===== src/rtl/fifo_arbiter.sv =====
// fifo_arbiter: two-producer round-robin push arbiter and pop gate placed in
// front of a DEPTH-entry FIFO. It tracks committed occupancy, so the FIFO is
// never pushed while full or popped while empty. It also raises a sticky error
// if the FIFO flags ever disagree with that bookkeeping.
//
// Ports
//   clk_i                  rising-edge clock
//   rst_i                  synchronous reset, active low
//   req0_i / data0_i       producer 0 request (held until granted) and payload
//   req1_i / data1_i       producer 1 request and payload
//   gnt0_o / gnt1_o        combinational grants; payload captured on this edge
//   fifo_data_in_o         registered payload to FIFO data_in
//   fifo_data_in_valid_o   registered push strobe to FIFO data_in_valid
//   fifo_full_i/_empty_i   FIFO status flags
//   pop_req_i              consumer pop request
//   pop_fifo_o             combinational pop strobe to FIFO
//   count_o                committed occupancy, including an in-flight push
//   err_o                  sticky protocol error
module fifo_arbiter #(
  parameter int WIDTH = 64,
  parameter int DEPTH = 4,
  localparam int CW   = $clog2(DEPTH + 1)
) (
  input  logic             clk_i,
  input  logic             rst_i,
  input  logic             req0_i,
  input  logic [WIDTH-1:0] data0_i,
  input  logic             req1_i,
  input  logic [WIDTH-1:0] data1_i,
  output logic             gnt0_o,
  output logic             gnt1_o,
  output logic [WIDTH-1:0] fifo_data_in_o,
  output logic             fifo_data_in_valid_o,
  input  logic             fifo_full_i,
  input  logic             fifo_empty_i,
  input  logic             pop_req_i,
  output logic             pop_fifo_o,
  output logic [CW-1:0]    count_o,
  output logic             err_o
);

  logic             rr_last_q, rr_last_d;
  logic [CW-1:0]    count_q, count_d;
  logic [WIDTH-1:0] out_data_q, out_data_d;
  logic             out_valid_q, out_valid_d;
  logic             err_q, err_d;

  logic [CW-1:0]    stored;
  logic             pop, can_push, g0, g1;

  // A granted push is held in out_data_q for one cycle before the FIFO stores
  // it, so the entries actually resident are count minus that in-flight push.
  // A pop in the same cycle frees a slot early enough to allow a grant at full.
  always_comb begin
    stored   = count_q - CW'(out_valid_q);
    pop      = rst_i & pop_req_i & (stored != '0);
    can_push = (count_q < CW'(DEPTH)) | pop;
    // On a tie, grant the producer that did not win last time.
    g0 = rst_i & can_push & req0_i & (~req1_i | rr_last_q);
    g1 = rst_i & can_push & req1_i & (~req0_i | ~rr_last_q);
  end

  always_comb begin
    rr_last_d   = rr_last_q;
    out_data_d  = out_data_q;
    out_valid_d = g0 | g1;
    if (g0) begin
      out_data_d = data0_i;
      rr_last_d  = 1'b0;
    end else if (g1) begin
      out_data_d = data1_i;
      rr_last_d  = 1'b1;
    end
    count_d = count_q + CW'(g0 | g1) - CW'(pop);
    err_d   = err_q
            | (out_valid_q & fifo_full_i & ~pop)
            | (pop & fifo_empty_i);
  end

  always_ff @(posedge clk_i) begin
    if (!rst_i) begin
      rr_last_q   <= 1'b1;
      count_q     <= '0;
      out_data_q  <= '0;
      out_valid_q <= 1'b0;
      err_q       <= 1'b0;
    end else begin
      rr_last_q   <= rr_last_d;
      count_q     <= count_d;
      out_data_q  <= out_data_d;
      out_valid_q <= out_valid_d;
      err_q       <= err_d;
    end
  end

  assign gnt0_o               = g0;
  assign gnt1_o               = g1;
  assign pop_fifo_o           = pop;
  assign fifo_data_in_o       = out_data_q;
  assign fifo_data_in_valid_o = out_valid_q;
  assign count_o              = count_q;
  assign err_o                = err_q;

endmodule


===== config.mk =====
export PLATFORM = asap7
export DESIGN_NAME = fifo_arbiter
export DESIGN_NICKNAME = d
export VERILOG_FILES = /design/src/rtl/fifo_arbiter.sv
export SDC_FILE = /design/constraint.sdc
export NUM_CORES = 1
export LEC_CHECK = 0
export ABC_AREA = 1
export BUFFER_PORTS_ARGS = -buffer_cell BUFx2_ASAP7_75t_R
export CORE_MARGIN = 2
export CORE_UTILIZATION = 52
export CORNER = WC
export DETAILED_ROUTE_END_ITERATION = 6
export PLACE_DENSITY_LB_ADDON = 0.05
export SLEW_MARGIN = 30
export SYNTH_ARGS = -nofsm -noshare
export SYNTH_HDL_FRONTEND = slang
export SYNTH_SLANG_ARGS = --single-unit

===== constraint.sdc =====
# times in ps, capacitances in fF
create_clock -name clk_i -period 1428 [get_ports clk_i]
set_clock_uncertainty 20 [all_clocks]
set_input_delay 285.6 -clock clk_i [delete_from_list [all_inputs] [get_ports clk_i]]
set_output_delay 285.6 -clock clk_i [all_outputs]
set_load 2 [all_outputs]

After elaboration in Yosys (flattened, before gate mapping)
Index checks and enable logic that the tools add are counted.
{"block": "totals", "reg_bits": 70, "in_bits": 135, "out_inout_bits": 72, "elab_cells": 36}
{"block": "op_classes", "add_sub_neg": 3, "n_lt_le_gt_ge": 1, "n_mux": 4, "bitwise": 21, "n_reduce_logical": 2}
{"operator": "$mux W64", "count": 2}
{"operator": "$and A1 B1 Y1", "count": 10}
{"operator": "$or A1 B1 Y1", "count": 7}
{"operator": "$sub A3 B1 Y3", "count": 2}
{"operator": "$not A1 Y1", "count": 4}
{"operator": "$add A3 B1 Y3", "count": 1}
{"operator": "$lt A3 B3 Y1 const B", "count": 1}
{"operator": "$reduce_bool A3 Y1", "count": 1}
{"operator": "$mux W1", "count": 2}
{"operator": "$reduce_bool A2 Y1", "count": 1}

Logic depth before layout (Yosys ltp)
Gate-level depths: netlist (run 1).
{"block": "depth", "ltp_word": 10, "mapped_depth": 10}

Worst setup path before layout (run 1)
No wires, ideal clock.
{"block": "synth_timing", "kind": "input-to-output", "startpoint": "in rst_i", "endpoint": "out gnt0_o", "t_arrival_ps": 479.7, "path_slack_ps": 642.7, "stages": 5, "cell_sequence": "BUFx6f > OAI21x1 > NOR2x2 > NAND2x1 > INVx1"}
{"block": "synth_via", "elab_chain_len": 6}
{"item": "start, declared", "line": "25", "rtl": "input logic rst_i,"}
{"item": "$and A1 B1 Y1 (2 in series)", "line": "56", "rtl": "pop = rst_i & pop_req_i & (stored != '0);"}
{"item": "$or A1 B1 Y1", "line": "57", "rtl": "can_push = (count_q < CW'(DEPTH)) | pop;"}
{"item": "$and A1 B1 Y1 (*) (3 in series)", "line": "59", "rtl": "g0 = rst_i & can_push & req0_i & (~req1_i | rr_last_q);"}
{"item": "end, declared", "line": "30", "rtl": "output logic gnt0_o,"}
Mark *: on every way between the ends. The rest lies on a longest branch, timed or not.

Worst setup path in the final report (run 1)
Same ends and word-level chain as after synthesis.

==> flow_summary.yaml, run 1 <==
timing:
  least_margin_pin_slew_ps: 209
  final.setup.tns_ps: 0
  hold-worst-slack_ps: 77.2
  timing.final.hold_violations: 0
  finish_stage_setup_viols: 0
  max_freq_mhz: 1090
  timing.final.crit_period_ps: 919
  min_period_over_period_pct: 64.4
  maxSlewHeadroom_pct: 34.6
  rsz0062_at_grt: "no"
  drv_slew: 0
placement:
  portBuffers: 206
  place_inst: 726
  finalWeightedCongestion: 0.543
  final_hpwl_dp_mm: 1.24
layout:
  regArea_sq_um: 20.4
  areaGrowthSynthToFinish_pct: 27.3
  multiInputGateArea_sq_um: 28.0
  design.final.nets: 801
  share_of_post_route_cells_with_drive_strength_above_1_pct: 54.6
  fillCellCount: 634
  diodes: 0
  core_util_final_pct: 67.6
  layoutNonFillerInstCount: 745
global_routing:
  first_global_vias: 4765
  grt_first_pass_wirelength_mm: 2.53
  grt_remaining_overflow: 0
  grt_util_all_layers_pct: 9.47
  maximum_number_of_pins_on_one_net_before_global_route_repair: 67
worst_setup_path:
  data_required_time_of_the_critical_path_ps: 1122
  startpoint_to_endpoint_class_of_the_critical_path: "input port to output pin"
  endpoint_kind: "output pin"
  timing.reg2reg.setup_slack_ps: 871
  timing.critical_path.arrival_ps: 614
  critPathLaunch: "rst_i"
  worstPathMaxFanout: 27
  worstRegToRegCells: 7
  startpoint_type: "input port"
  worst_r2r_startpoint: "rr_last_q"
route:
  ant_nets: 0
  route.layer.m2.wl_microns: 572
  wirelength_per_cell_microns: 2.24
  m3RoutedLength_microns: 674
  m4_wirelength_microns: 233
  drt_first_iter_violations: 61
  detail_route.first_pass.iterations: 4
  route.final.wire_length_mm: 1.67
  drt-vias-per-instance: 6.80
  via_count: 5069
  drt_drc_violations_left: 0
clock_network:
  clock_tree.buffer_depth: 2
  cts_setup_buffers: 0
  cts_bufs_inserted: 9
  clkTransAtPathRegs_ps: 52
  clock_sink_count: 70
  cts_resized: 0
  clk_latency_ps: 95
  cts_tree: "built"
  cts_hold_buffers: 0
  htreeDepth: 3
  cts.root.buffer_cell: "BUFx2_ASAP7_75t_R"
pwr:
  p_leak_uw: 0.864
  power_report.internal_total_uw: 108
  seq_power_share_pct: 40.3
  total_power_uw: 162
  peakVddDrop_mv: 0.934
  p_sw_share_pct: 32.6
  power_density_nw_per_um2: 2250
  combinationalPowerShare_pct: 43.4
  net-switching-power_uw: 52.8
  power.clock.fraction_pct: 16.3
logic_synthesis:
  yosys_warnings: 1
  syn-mean-instance-area_sq_um: 0.119
  syn_nets: 611
  post_synth_inst_count: 475
  ys_seq_area_share_pct: 36.1
  postSynthRegisterBits: 70
  count_of_distinct_cell_types_in_the_synthesized_netlist: 25
  synth.cell_area_sq_um: 56.5
floorplan:
  die_x_microns: 14.4
  core_region_area_sq_um: 106
  ios: 207
  fp.dieArea_sq_um: 208
  initial_utilization_pct: 53.1
  row_count: 38
  die_y_microns: 14.4
hold_path:
  worst_hold_path_type: "register to register"
  min_delay_path_depth: 2
  hold_start: "fifo_data_in_o[23]"
status:
  run_status: "finished clean"
job:
  drv.max_cap_violation_count: 0
[cells by family (layout without fill, tap and decap cells)]
kind of cell / Yosys count / count (layout) / share of synthesized area [%]
flip-flops: 70 / 70 / 36.1
AO/OA/AOI/OAI: 153 / 153 / 27.9
XOR/XNOR: 3 / 3 / 0.852
adder cells (fa/ha/maj): 1 / 1 / 0.361
AND/OR/NAND/NOR: 130 / 130 / 20.5
buffers and inverters: 118 / 312 / 14.2
[cell usage after synthesis]
cell	n	area, sq um
INVx1_ASAP7_75t_R	75	3.28
OA21x2_ASAP7_75t_R	62	6.33
NOR2x2_ASAP7_75t_R	1	0.146
XNOR2x2_ASAP7_75t_R	1	0.160
NAND3x1_ASAP7_75t_R	1	0.160
BUFx12f_ASAP7_75t_R	7	1.84
BUFx3_ASAP7_75t_R	6	0.525
INVx5_ASAP7_75t_R	1	0.102
XOR2x2_ASAP7_75t_R	2	0.321
BUFx2_ASAP7_75t_R	24	1.75
AND2x2_ASAP7_75t_R	2	0.175
DFFHQNx1_ASAP7_75t_R	70	20.4
INVx2_ASAP7_75t_R	2	0.117
OAI21x1_ASAP7_75t_R	10	1.17
AOI21x1_ASAP7_75t_R	10	1.17
FAx1_ASAP7_75t_R	1	0.204
BUFx6f_ASAP7_75t_R	3	0.437
AO21x2_ASAP7_75t_R	59	6.02
NAND2x1_ASAP7_75t_R	2	0.175
NOR2x1_ASAP7_75t_R	4	0.350
NAND2x2_ASAP7_75t_R	1	0.146
AO221x1_ASAP7_75t_R	1	0.146
AO21x1_ASAP7_75t_R	11	0.962
AND3x1_ASAP7_75t_R	60	5.25
OR3x1_ASAP7_75t_R	59	5.16
[worst paths after layout]
kind,end
max reg2reg,fifo_data_in_o[10]
max,gnt0_o
min reg2reg,fifo_data_in_o[23]
min,fifo_data_in_o[23]
[worst max-delay path, cell delays in order]
cell and delay, ps:
BUFx2_ASAP7_75t_R 80, OAI21x1_ASAP7_75t_R 75, NOR2x2_ASAP7_75t_R 53, NAND2x1_ASAP7_75t_R 52, INVx1_ASAP7_75t_R 24, BUFx2_ASAP7_75t_R 36
[layer usage]
metal	vias up	share of wire (%)	GRT usage [%]
M3	432	40	15.8
M1	1962	-	-
M5	0	11	7.05
M2	2537	34	19.0
M6	0	0	0
M7	-	0	0
M4	138	14	5.61
[sequential cells by signal, summed over array words and instances (netlist names)]
register and flops:
count_o 3, err_o 1, fifo_data_in_o 64, fifo_data_in_valid_o 1, rr_last_q 1
[layout make-up]
class / instances / area share (%)
clock buffer: 15 / 1.83
timing repair buffer: 219 / 22.8
sequential: 70 / 28.4
tap: 76 / 3.08
inverter: 78 / 4.87
multi-input combinational: 287 / 39.0
[placed cells by master, fill, tap and decap left out]
master	netlist	final
NAND2x2_ASAP7_75t_R	1	1
OAI21x1_ASAP7_75t_R	10	10
NAND3x1_ASAP7_75t_R	1	1
BUFx4f_ASAP7_75t_R	0	2
NAND2x1_ASAP7_75t_R	2	2
AO221x1_ASAP7_75t_R	1	1
BUFx3_ASAP7_75t_R	6	5
AOI21x1_ASAP7_75t_R	10	10
NOR2x2_ASAP7_75t_R	1	1
BUFx2_ASAP7_75t_R	24	221
AND3x1_ASAP7_75t_R	60	60
XNOR2x2_ASAP7_75t_R	1	1
AND2x2_ASAP7_75t_R	2	2
BUFx4_ASAP7_75t_R	0	1
BUFx6f_ASAP7_75t_R	3	3
NOR2x1_ASAP7_75t_R	4	4
INVx1_ASAP7_75t_R	75	75
BUFx10_ASAP7_75t_R	0	2
AO21x1_ASAP7_75t_R	11	11
OA21x2_ASAP7_75t_R	62	62
INVx5_ASAP7_75t_R	1	1
INVx2_ASAP7_75t_R	2	2
OR3x1_ASAP7_75t_R	59	59
AO21x2_ASAP7_75t_R	59	59
DFFHQNx1_ASAP7_75t_R	70	70
FAx1_ASAP7_75t_R	1	1
XOR2x2_ASAP7_75t_R	2	2
[stage by stage]
stage               instance area [sq um]  setup slack [ps]
global route                         71.9               496
finish                               71.9               509
global placement                     69.6               512
floorplan                            56.5               643
CTS                                  71.3               510
detailed placement                   69.9               508
[power groups by stage]
stage | clock [uW] | sequential, uW | combinational [uW]
floorplan | 0 | 66.9 | 53.1
global placement | 0 | 67.2 | 69.5
detailed placement | 0 | 67.3 | 70.2
CTS | 26.4 | 65.4 | 70.4
global route | 28.1 | 65.9 | 74.2
finish | 26.4 | 65.3 | 70.4
No activity file was read; power rests on OpenSTA's default activity.
==> inputs of run 2 (changes only) <==
--- a/config.mk
+++ b/config.mk
@@ -8,7 +8,7 @@
 export ABC_AREA = 1
 export BUFFER_PORTS_ARGS = -buffer_cell BUFx2_ASAP7_75t_R
 export CORE_MARGIN = 2
-export CORE_UTILIZATION = 52
+export CORE_UTILIZATION = 44
 export CORNER = WC
 export DETAILED_ROUTE_END_ITERATION = 6
 export PLACE_DENSITY_LB_ADDON = 0.05
==> constraint.sdc (replaced) <==
# times in ps, capacitances in fF
create_clock -name clk_i -period 780 [get_ports clk_i]
set_clock_uncertainty 20 [all_clocks]
set_input_delay 156 -clock clk_i [delete_from_list [all_inputs] [get_ports clk_i]]
set_output_delay 156 -clock clk_i [all_outputs]
set_load 2 [all_outputs]
==> flow_summary.yaml, run 2 (synthesis results as in run 1) <==
route:
  ant_nets: 0
  route.final.wire_length_mm: 1.70
  detail_route.first_pass.iterations: 3
  wirelength_per_cell_microns: 2.28
  drt_drc_violations_left: 0
  drt_first_iter_violations: 114
  drt-vias-per-instance: 6.62
  via_count: 4941
layout:
  flip_flop_count_of_the_largest_register_all_copies_and_words_added: 64
  fillCellCount: 745
  areaGrowthSynthToFinish_pct: 27.6
  leading_cell_type_in_the_layout_fill_and_taps_excluded: "BUFx2_ASAP7_75t_R"
  share_of_post_route_cells_with_drive_strength_above_1_pct: 54.2
  diodes: 0
  core_util_final_pct: 58.0
  mostFrequentLayoutCells: "211 x BUFx2_ASAP7_75t_R, 75 x INVx1_ASAP7_75t_R, 70 x DFFHQNx1_ASAP7_75t_R"
  design.final.nets: 800
floorplan:
  core_region_area_sq_um: 124
  fp.dieArea_sq_um: 235
  die_y_microns: 15.3
  row_count: 41
  initial_utilization_pct: 45.4
  ios: 207
  die_x_microns: 15.3
timing:
  max_freq_mhz: 1600
  timing.final.crit_period_ps: 626
  finish_stage_setup_viols: 0
  final.setup.tns_ps: 0
  post-route-worst-setup-slack_ps: 154
  least_margin_pin_slew_ps: 199
  maxSlewHeadroom_pct: 37.9
  drv_slew: 0
  rsz0062_at_grt: "no"
  min_period_over_period_pct: 80.3
  timing.final.hold_violations: 0
hold_path:
  hold_start: "data0_i[25]"
  worst_hold_path_type: "input port to register"
  worstHoldEndpoint: "fifo_data_in_o[25]"
  min_delay_path_depth: 3
worst_setup_path:
  endpoint_kind: "output pin"
  timing.reg2reg.setup_slack_ps: 236
  startpoint_to_endpoint_class_of_the_critical_path: "input port to output pin"
  startpoint_type: "input port"
  worstPathMaxFanout: 24
  worst_flop_to_flop_path_endpoint: "count_o[1]"
  worst_r2r_startpoint: "count_o[2]"
  timing.critical_path.arrival_ps: 450
  data_required_time_of_the_critical_path_ps: 604
  worstRegToRegCells: 7
global_routing:
  grt_first_pass_wirelength_mm: 2.52
  grt_remaining_overflow: 0
  first_global_vias: 4753
  grt_util_all_layers_pct: 8.60
  maximum_number_of_pins_on_one_net_before_global_route_repair: 61
placement:
  final_hpwl_dp_mm: 1.28
  dp_worst_setup_slack_ps: 136
  finalWeightedCongestion: 0.536
  portBuffers: 206
pwr:
  p_leak_uw: 0.872
  peakVddDrop_mv: 1.94
  power_density_nw_per_um2: 4060
clock_network:
  cts_hold_buffers: 0
  clkTransAtPathRegs_ps: 32
  htreeDepth: 3
  cts_tree: "built"
  clock_tree.buffer_depth: 2
  cts_bufs_inserted: 9
  clock_sink_count: 70
  cts.root.buffer_cell: "BUFx4_ASAP7_75t_R"
  clk_latency_ps: 90
  cts_setup_buffers: 0
  cts_resized: 0
job:
  drv.max_cap_violation_count: 0
status:
  run_status: "finished clean"
[run 2: routing by layer]
metal	track usage, %	wire length [microns]
M7	0	0
M2	17.1	579
M4	4.63	211
M6	0	0
M5	7.24	234
M3	14.2	674
[run 2: area by class of cell]
type                    count  area [sq um]  area share, %
flip-flops and latches     70          20.4           28.3
clock buffers              11          1.06           1.48
well taps                  82          2.39           3.32
inverters                  78          3.50           4.86
repair buffers            218          16.7           23.1
multi-input cells         287          28.0           38.9
[run 2: worst max-delay path, cell delays in order]
cell	delay (ps)
BUFx2_ASAP7_75t_R	24
BUFx3_ASAP7_75t_R	59
BUFx12_ASAP7_75t_R	64
AND2x2_ASAP7_75t_R	39
INVx1_ASAP7_75t_R	16
AOI21x1_ASAP7_75t_R	42
BUFx2_ASAP7_75t_R	49
[run 2: where the power goes]
part / switching [uW] / internal (uW) / leakage (uW) / total (uW)
clock network: 26.1 / 18.2 / 0.0167 / 44.3
registers: 6.85 / 113 / 0.206 / 120
logic: 61.2 / 66.2 / 0.650 / 128
[run 2: how the worst max path moves through the flow]
stage	cells past startpoint	from	end
6_report	7	rst_i	pop_fifo_o
5_1_grt	5	count_o[2]	gnt0_o
4_1_cts	7	rst_i	pop_fifo_o
3_5_place_dp	10	rst_i	count_o[1]
3_3_place_gp	9	rst_i	count_o[1]
2_1_floorplan	9	rst_i	count_o[1]
[run 2: stage by stage]
step	power, uW	cells	hold WS, ps	area [sq um]
after floorplan	219	475	75.4	56.5
after global placement	250	731	77.9	70.0
after detailed placement	252	733	79.1	70.5
after CTS	294	744	72.2	71.5
after global routing	304	746	71.1	72.1
final	292	746	75.7	72.1
==> inputs of run 3 (changes only) <==
--- a/config.mk
+++ b/config.mk
@@ -5,10 +5,10 @@
 export SDC_FILE = /design/constraint.sdc
 export NUM_CORES = 1
 export LEC_CHECK = 0
-export ABC_AREA = 1
+export ABC_AREA = 0
 export BUFFER_PORTS_ARGS = -buffer_cell BUFx2_ASAP7_75t_R
 export CORE_MARGIN = 2
-export CORE_UTILIZATION = 44
+export CORE_UTILIZATION = 48
 export CORNER = WC
 export DETAILED_ROUTE_END_ITERATION = 6
 export PLACE_DENSITY_LB_ADDON = 0.05
==> constraint.sdc (replaced) <==
# times in ps, capacitances in fF
create_clock -name clk_i -period 610 [get_ports clk_i]
set_clock_uncertainty 20 [all_clocks]
set_input_delay 122 -clock clk_i [delete_from_list [all_inputs] [get_ports clk_i]]
set_output_delay 122 -clock clk_i [all_outputs]
set_load 2 [all_outputs]
==> flow_summary.yaml, run 3 <==
worst_setup_path:
  worst_r2r_startpoint: "count_o[0]"
  worstPathMaxFanout: 5
  setup.worst_path.end: "pop_fifo_o"
  critical_path.max_stage_delay_ps: 113
  slowest_stage: "DFFHQNx1_ASAP7_75t_R"
  timing.critical_path.arrival_ps: 391
  timing.reg2reg.setup_slack_ps: 82
  startpoint_type: "register"
  worst_flop_to_flop_path_endpoint: "count_o[2]"
  critPathLaunch: "count_o[0]"
  startpoint_to_endpoint_class_of_the_critical_path: "register to output pin"
  worstRegToRegCells: 9
  endpoint_kind: "output pin"
  data_required_time_of_the_critical_path_ps: 468
  cp_cell_sequence: "XNOR2x2 > AO21x1 > INVx2 > BUFx2"
logic_synthesis:
  count_of_distinct_cell_types_in_the_synthesized_netlist: 22
  ys_seq_area_share_pct: 38.8
  synthTopCellsByArea: "DFFHQNx1_ASAP7_75t_R 39%, AO221x1_ASAP7_75t_R 16%, INVx1_ASAP7_75t_R 16%"
  synth.cell_area_sq_um: 52.6
  post_synth_inst_count: 464
  syn-mean-instance-area_sq_um: 0.113
  synth-main-ff-cell: "DFFHQNx1_ASAP7_75t_R"
  synth_most_common_cell: "INVx1_ASAP7_75t_R"
  synth_top_cell_by_area: "DFFHQNx1_ASAP7_75t_R"
  netlist_top_cells_count: "190 x INVx1_ASAP7_75t_R, 70 x DFFHQNx1_ASAP7_75t_R, 61 x OAI21x1_ASAP7_75t_R"
  syn_nets: 600
  synthArstFlopShare_pct: 0
  postSynthRegisterBits: 70
  yosys_warnings: 1
  area_fraction_of_the_dominant_cell_type_after_synthesis_pct: 38.8
timing:
  final.setup.tns_ps: 0
  max_freq_mhz: 1880
  rsz0062_at_grt: "no"
  hold-worst-slack_ps: 53.9
  finish_stage_setup_viols: 0
  timing.final.crit_period_ps: 533
  maxSlewHeadroom_pct: 35.7
  least_margin_pin_slew_ps: 206
  drv_slew: 0
  timing.final.hold_violations: 0
  post-route-worst-setup-slack_ps: 77.0
  min_period_over_period_pct: 87.4
global_routing:
  gr-usage-m4_pct: 4.95
  maximum_number_of_pins_on_one_net_before_global_route_repair: 60
  grt_remaining_overflow: 0
  m3_track_usage_gr_pct: 14.4
  grt_first_pass_wirelength_mm: 2.20
  first_global_vias: 4366
  use_m2_pct: 15.4
  globalRoute.busiestLayer: "M2"
  grt_util_all_layers_pct: 8.11
clock_network:
  clock_tree.buffer_depth: 2
  clkTransAtPathRegs_ps: 57
  clock_sink_count: 70
  cts_hold_buffers: 0
  htreeDepth: 3
  clk_latency_ps: 92
  cts_setup_buffers: 0
  cts_bufs_inserted: 9
  cts_tree: "built"
  cts_resized: 0
  cts.root.buffer_cell: "BUFx2_ASAP7_75t_R"
route:
  drt_drc_violations_left: 0
  via_count: 4472
  detail_route.first_pass.iterations: 4
  ant_nets: 0
  drt_first_iter_violations: 97
  drt-vias-per-instance: 6.04
  wirelength_per_cell_microns: 1.93
  route.final.wire_length_mm: 1.43
layout:
  fillCellCount: 662
  leading_cell_type_in_the_layout_fill_and_taps_excluded: "BUFx2_ASAP7_75t_R"
  areaGrowthSynthToFinish_pct: 33.0
  flip_flop_count_of_the_largest_register_all_copies_and_words_added: 64
  design.final.nets: 796
  diodes: 0
  share_of_post_route_cells_with_drive_strength_above_1_pct: 38.6
  mostFrequentLayoutCells: "222 x BUFx2_ASAP7_75t_R, 190 x INVx1_ASAP7_75t_R, 70 x DFFHQNx1_ASAP7_75t_R"
  core_util_final_pct: 65.8
  postLayoutCellArea_sq_um: 70.0
status:
  run_status: "finished clean"
floorplan:
  core_region_area_sq_um: 106
  fp.dieArea_sq_um: 209
  row_count: 38
  die_y_microns: 14.5
  ios: 207
  die_x_microns: 14.5
  initial_utilization_pct: 49.5
pwr:
  power_density_nw_per_um2: 4770
  p_sw_share_pct: 31.6
  combinationalPowerShare_pct: 33.1
  net-switching-power_uw: 106
  seq_power_share_pct: 44.2
  peakVddDrop_mv: 2.19
  p_leak_uw: 0.767
  power.clock.fraction_pct: 22.7
  power_report.internal_total_uw: 228
placement:
  finalWeightedCongestion: 0.537
  final_hpwl_dp_mm: 1.18
  post_placement_cell_area_sq_um: 67.9
  dp_worst_setup_slack_ps: 43.0
  portBuffers: 206
hold_path:
  worst_hold_path_type: "input port to register"
job:
  drv.max_cap_violation_count: 0
[run 3: final cells by class]
type	instances	area [sq um]	area share, %
multi-input combinational	170	21.1	30.1
clock buffer	16	1.82	2.60
tap	76	2.22	3.17
inverter	193	8.50	12.1
sequential	70	20.4	29.2
timing repair buffer	216	15.9	22.8
[run 3: critical path: cells and delay by family (launching register included)]
family                    cells  cell delay [ps]
DFF                           1              113
buffers and inverters         2               69
xor gates and xnor gates      1               67
AOI/OAI and AO/OA             1               49
[run 3: logic make-up after synthesis]
kind of cell               after synthesis  synth area share, %
adders and majority gates                1                0.388
AOI/OAI and AO/OA                      144                 34.5
and+or+nand+nor                         22                 4.32
DFF                                     70                 38.8
buffers and inverters                  224                 21.1
xor gates and xnor gates                 3                0.914
[run 3: stage by stage]
stage / power (uW) / cells
after global routing: 347 / 741
after detailed placement: 264 / 723
after global placement: 263 / 723
final: 334 / 741
after CTS: 337 / 739
after floorplan: 227 / 464
[run 3: worst min-delay path by stage]
stage                            start            endpoint  slack (ps)  cells after the start
detailed placement  fifo_data_in_o[39]  fifo_data_in_o[39]          56                      1
floorplan           fifo_data_in_o[28]  fifo_data_in_o[28]          54                      1
global placement    fifo_data_in_o[49]  fifo_data_in_o[49]          56                      1
finish                     data1_i[22]  fifo_data_in_o[22]          54                      4
global route               data1_i[12]  fifo_data_in_o[12]          46                      4
CTS                              rst_i          count_o[2]          50                      2
[run 3: power by group through the flow]
stage	clock network, uW	logic [uW]	registers, uW
after floorplan	0	77.2	150
after global placement	0	111	152
after detailed placement	0	112	152
after CTS	77.0	112	148
after global routing	80.4	118	149
final	75.8	111	148
[run 3: routing by layer]
metal | wire, microns | share of wire (%)
M2 | 484 | 34
M3 | 597 | 42
M4 | 187 | 13
M5 | 161 | 11
M6 | 0 | 0
M7 | 0 | 0
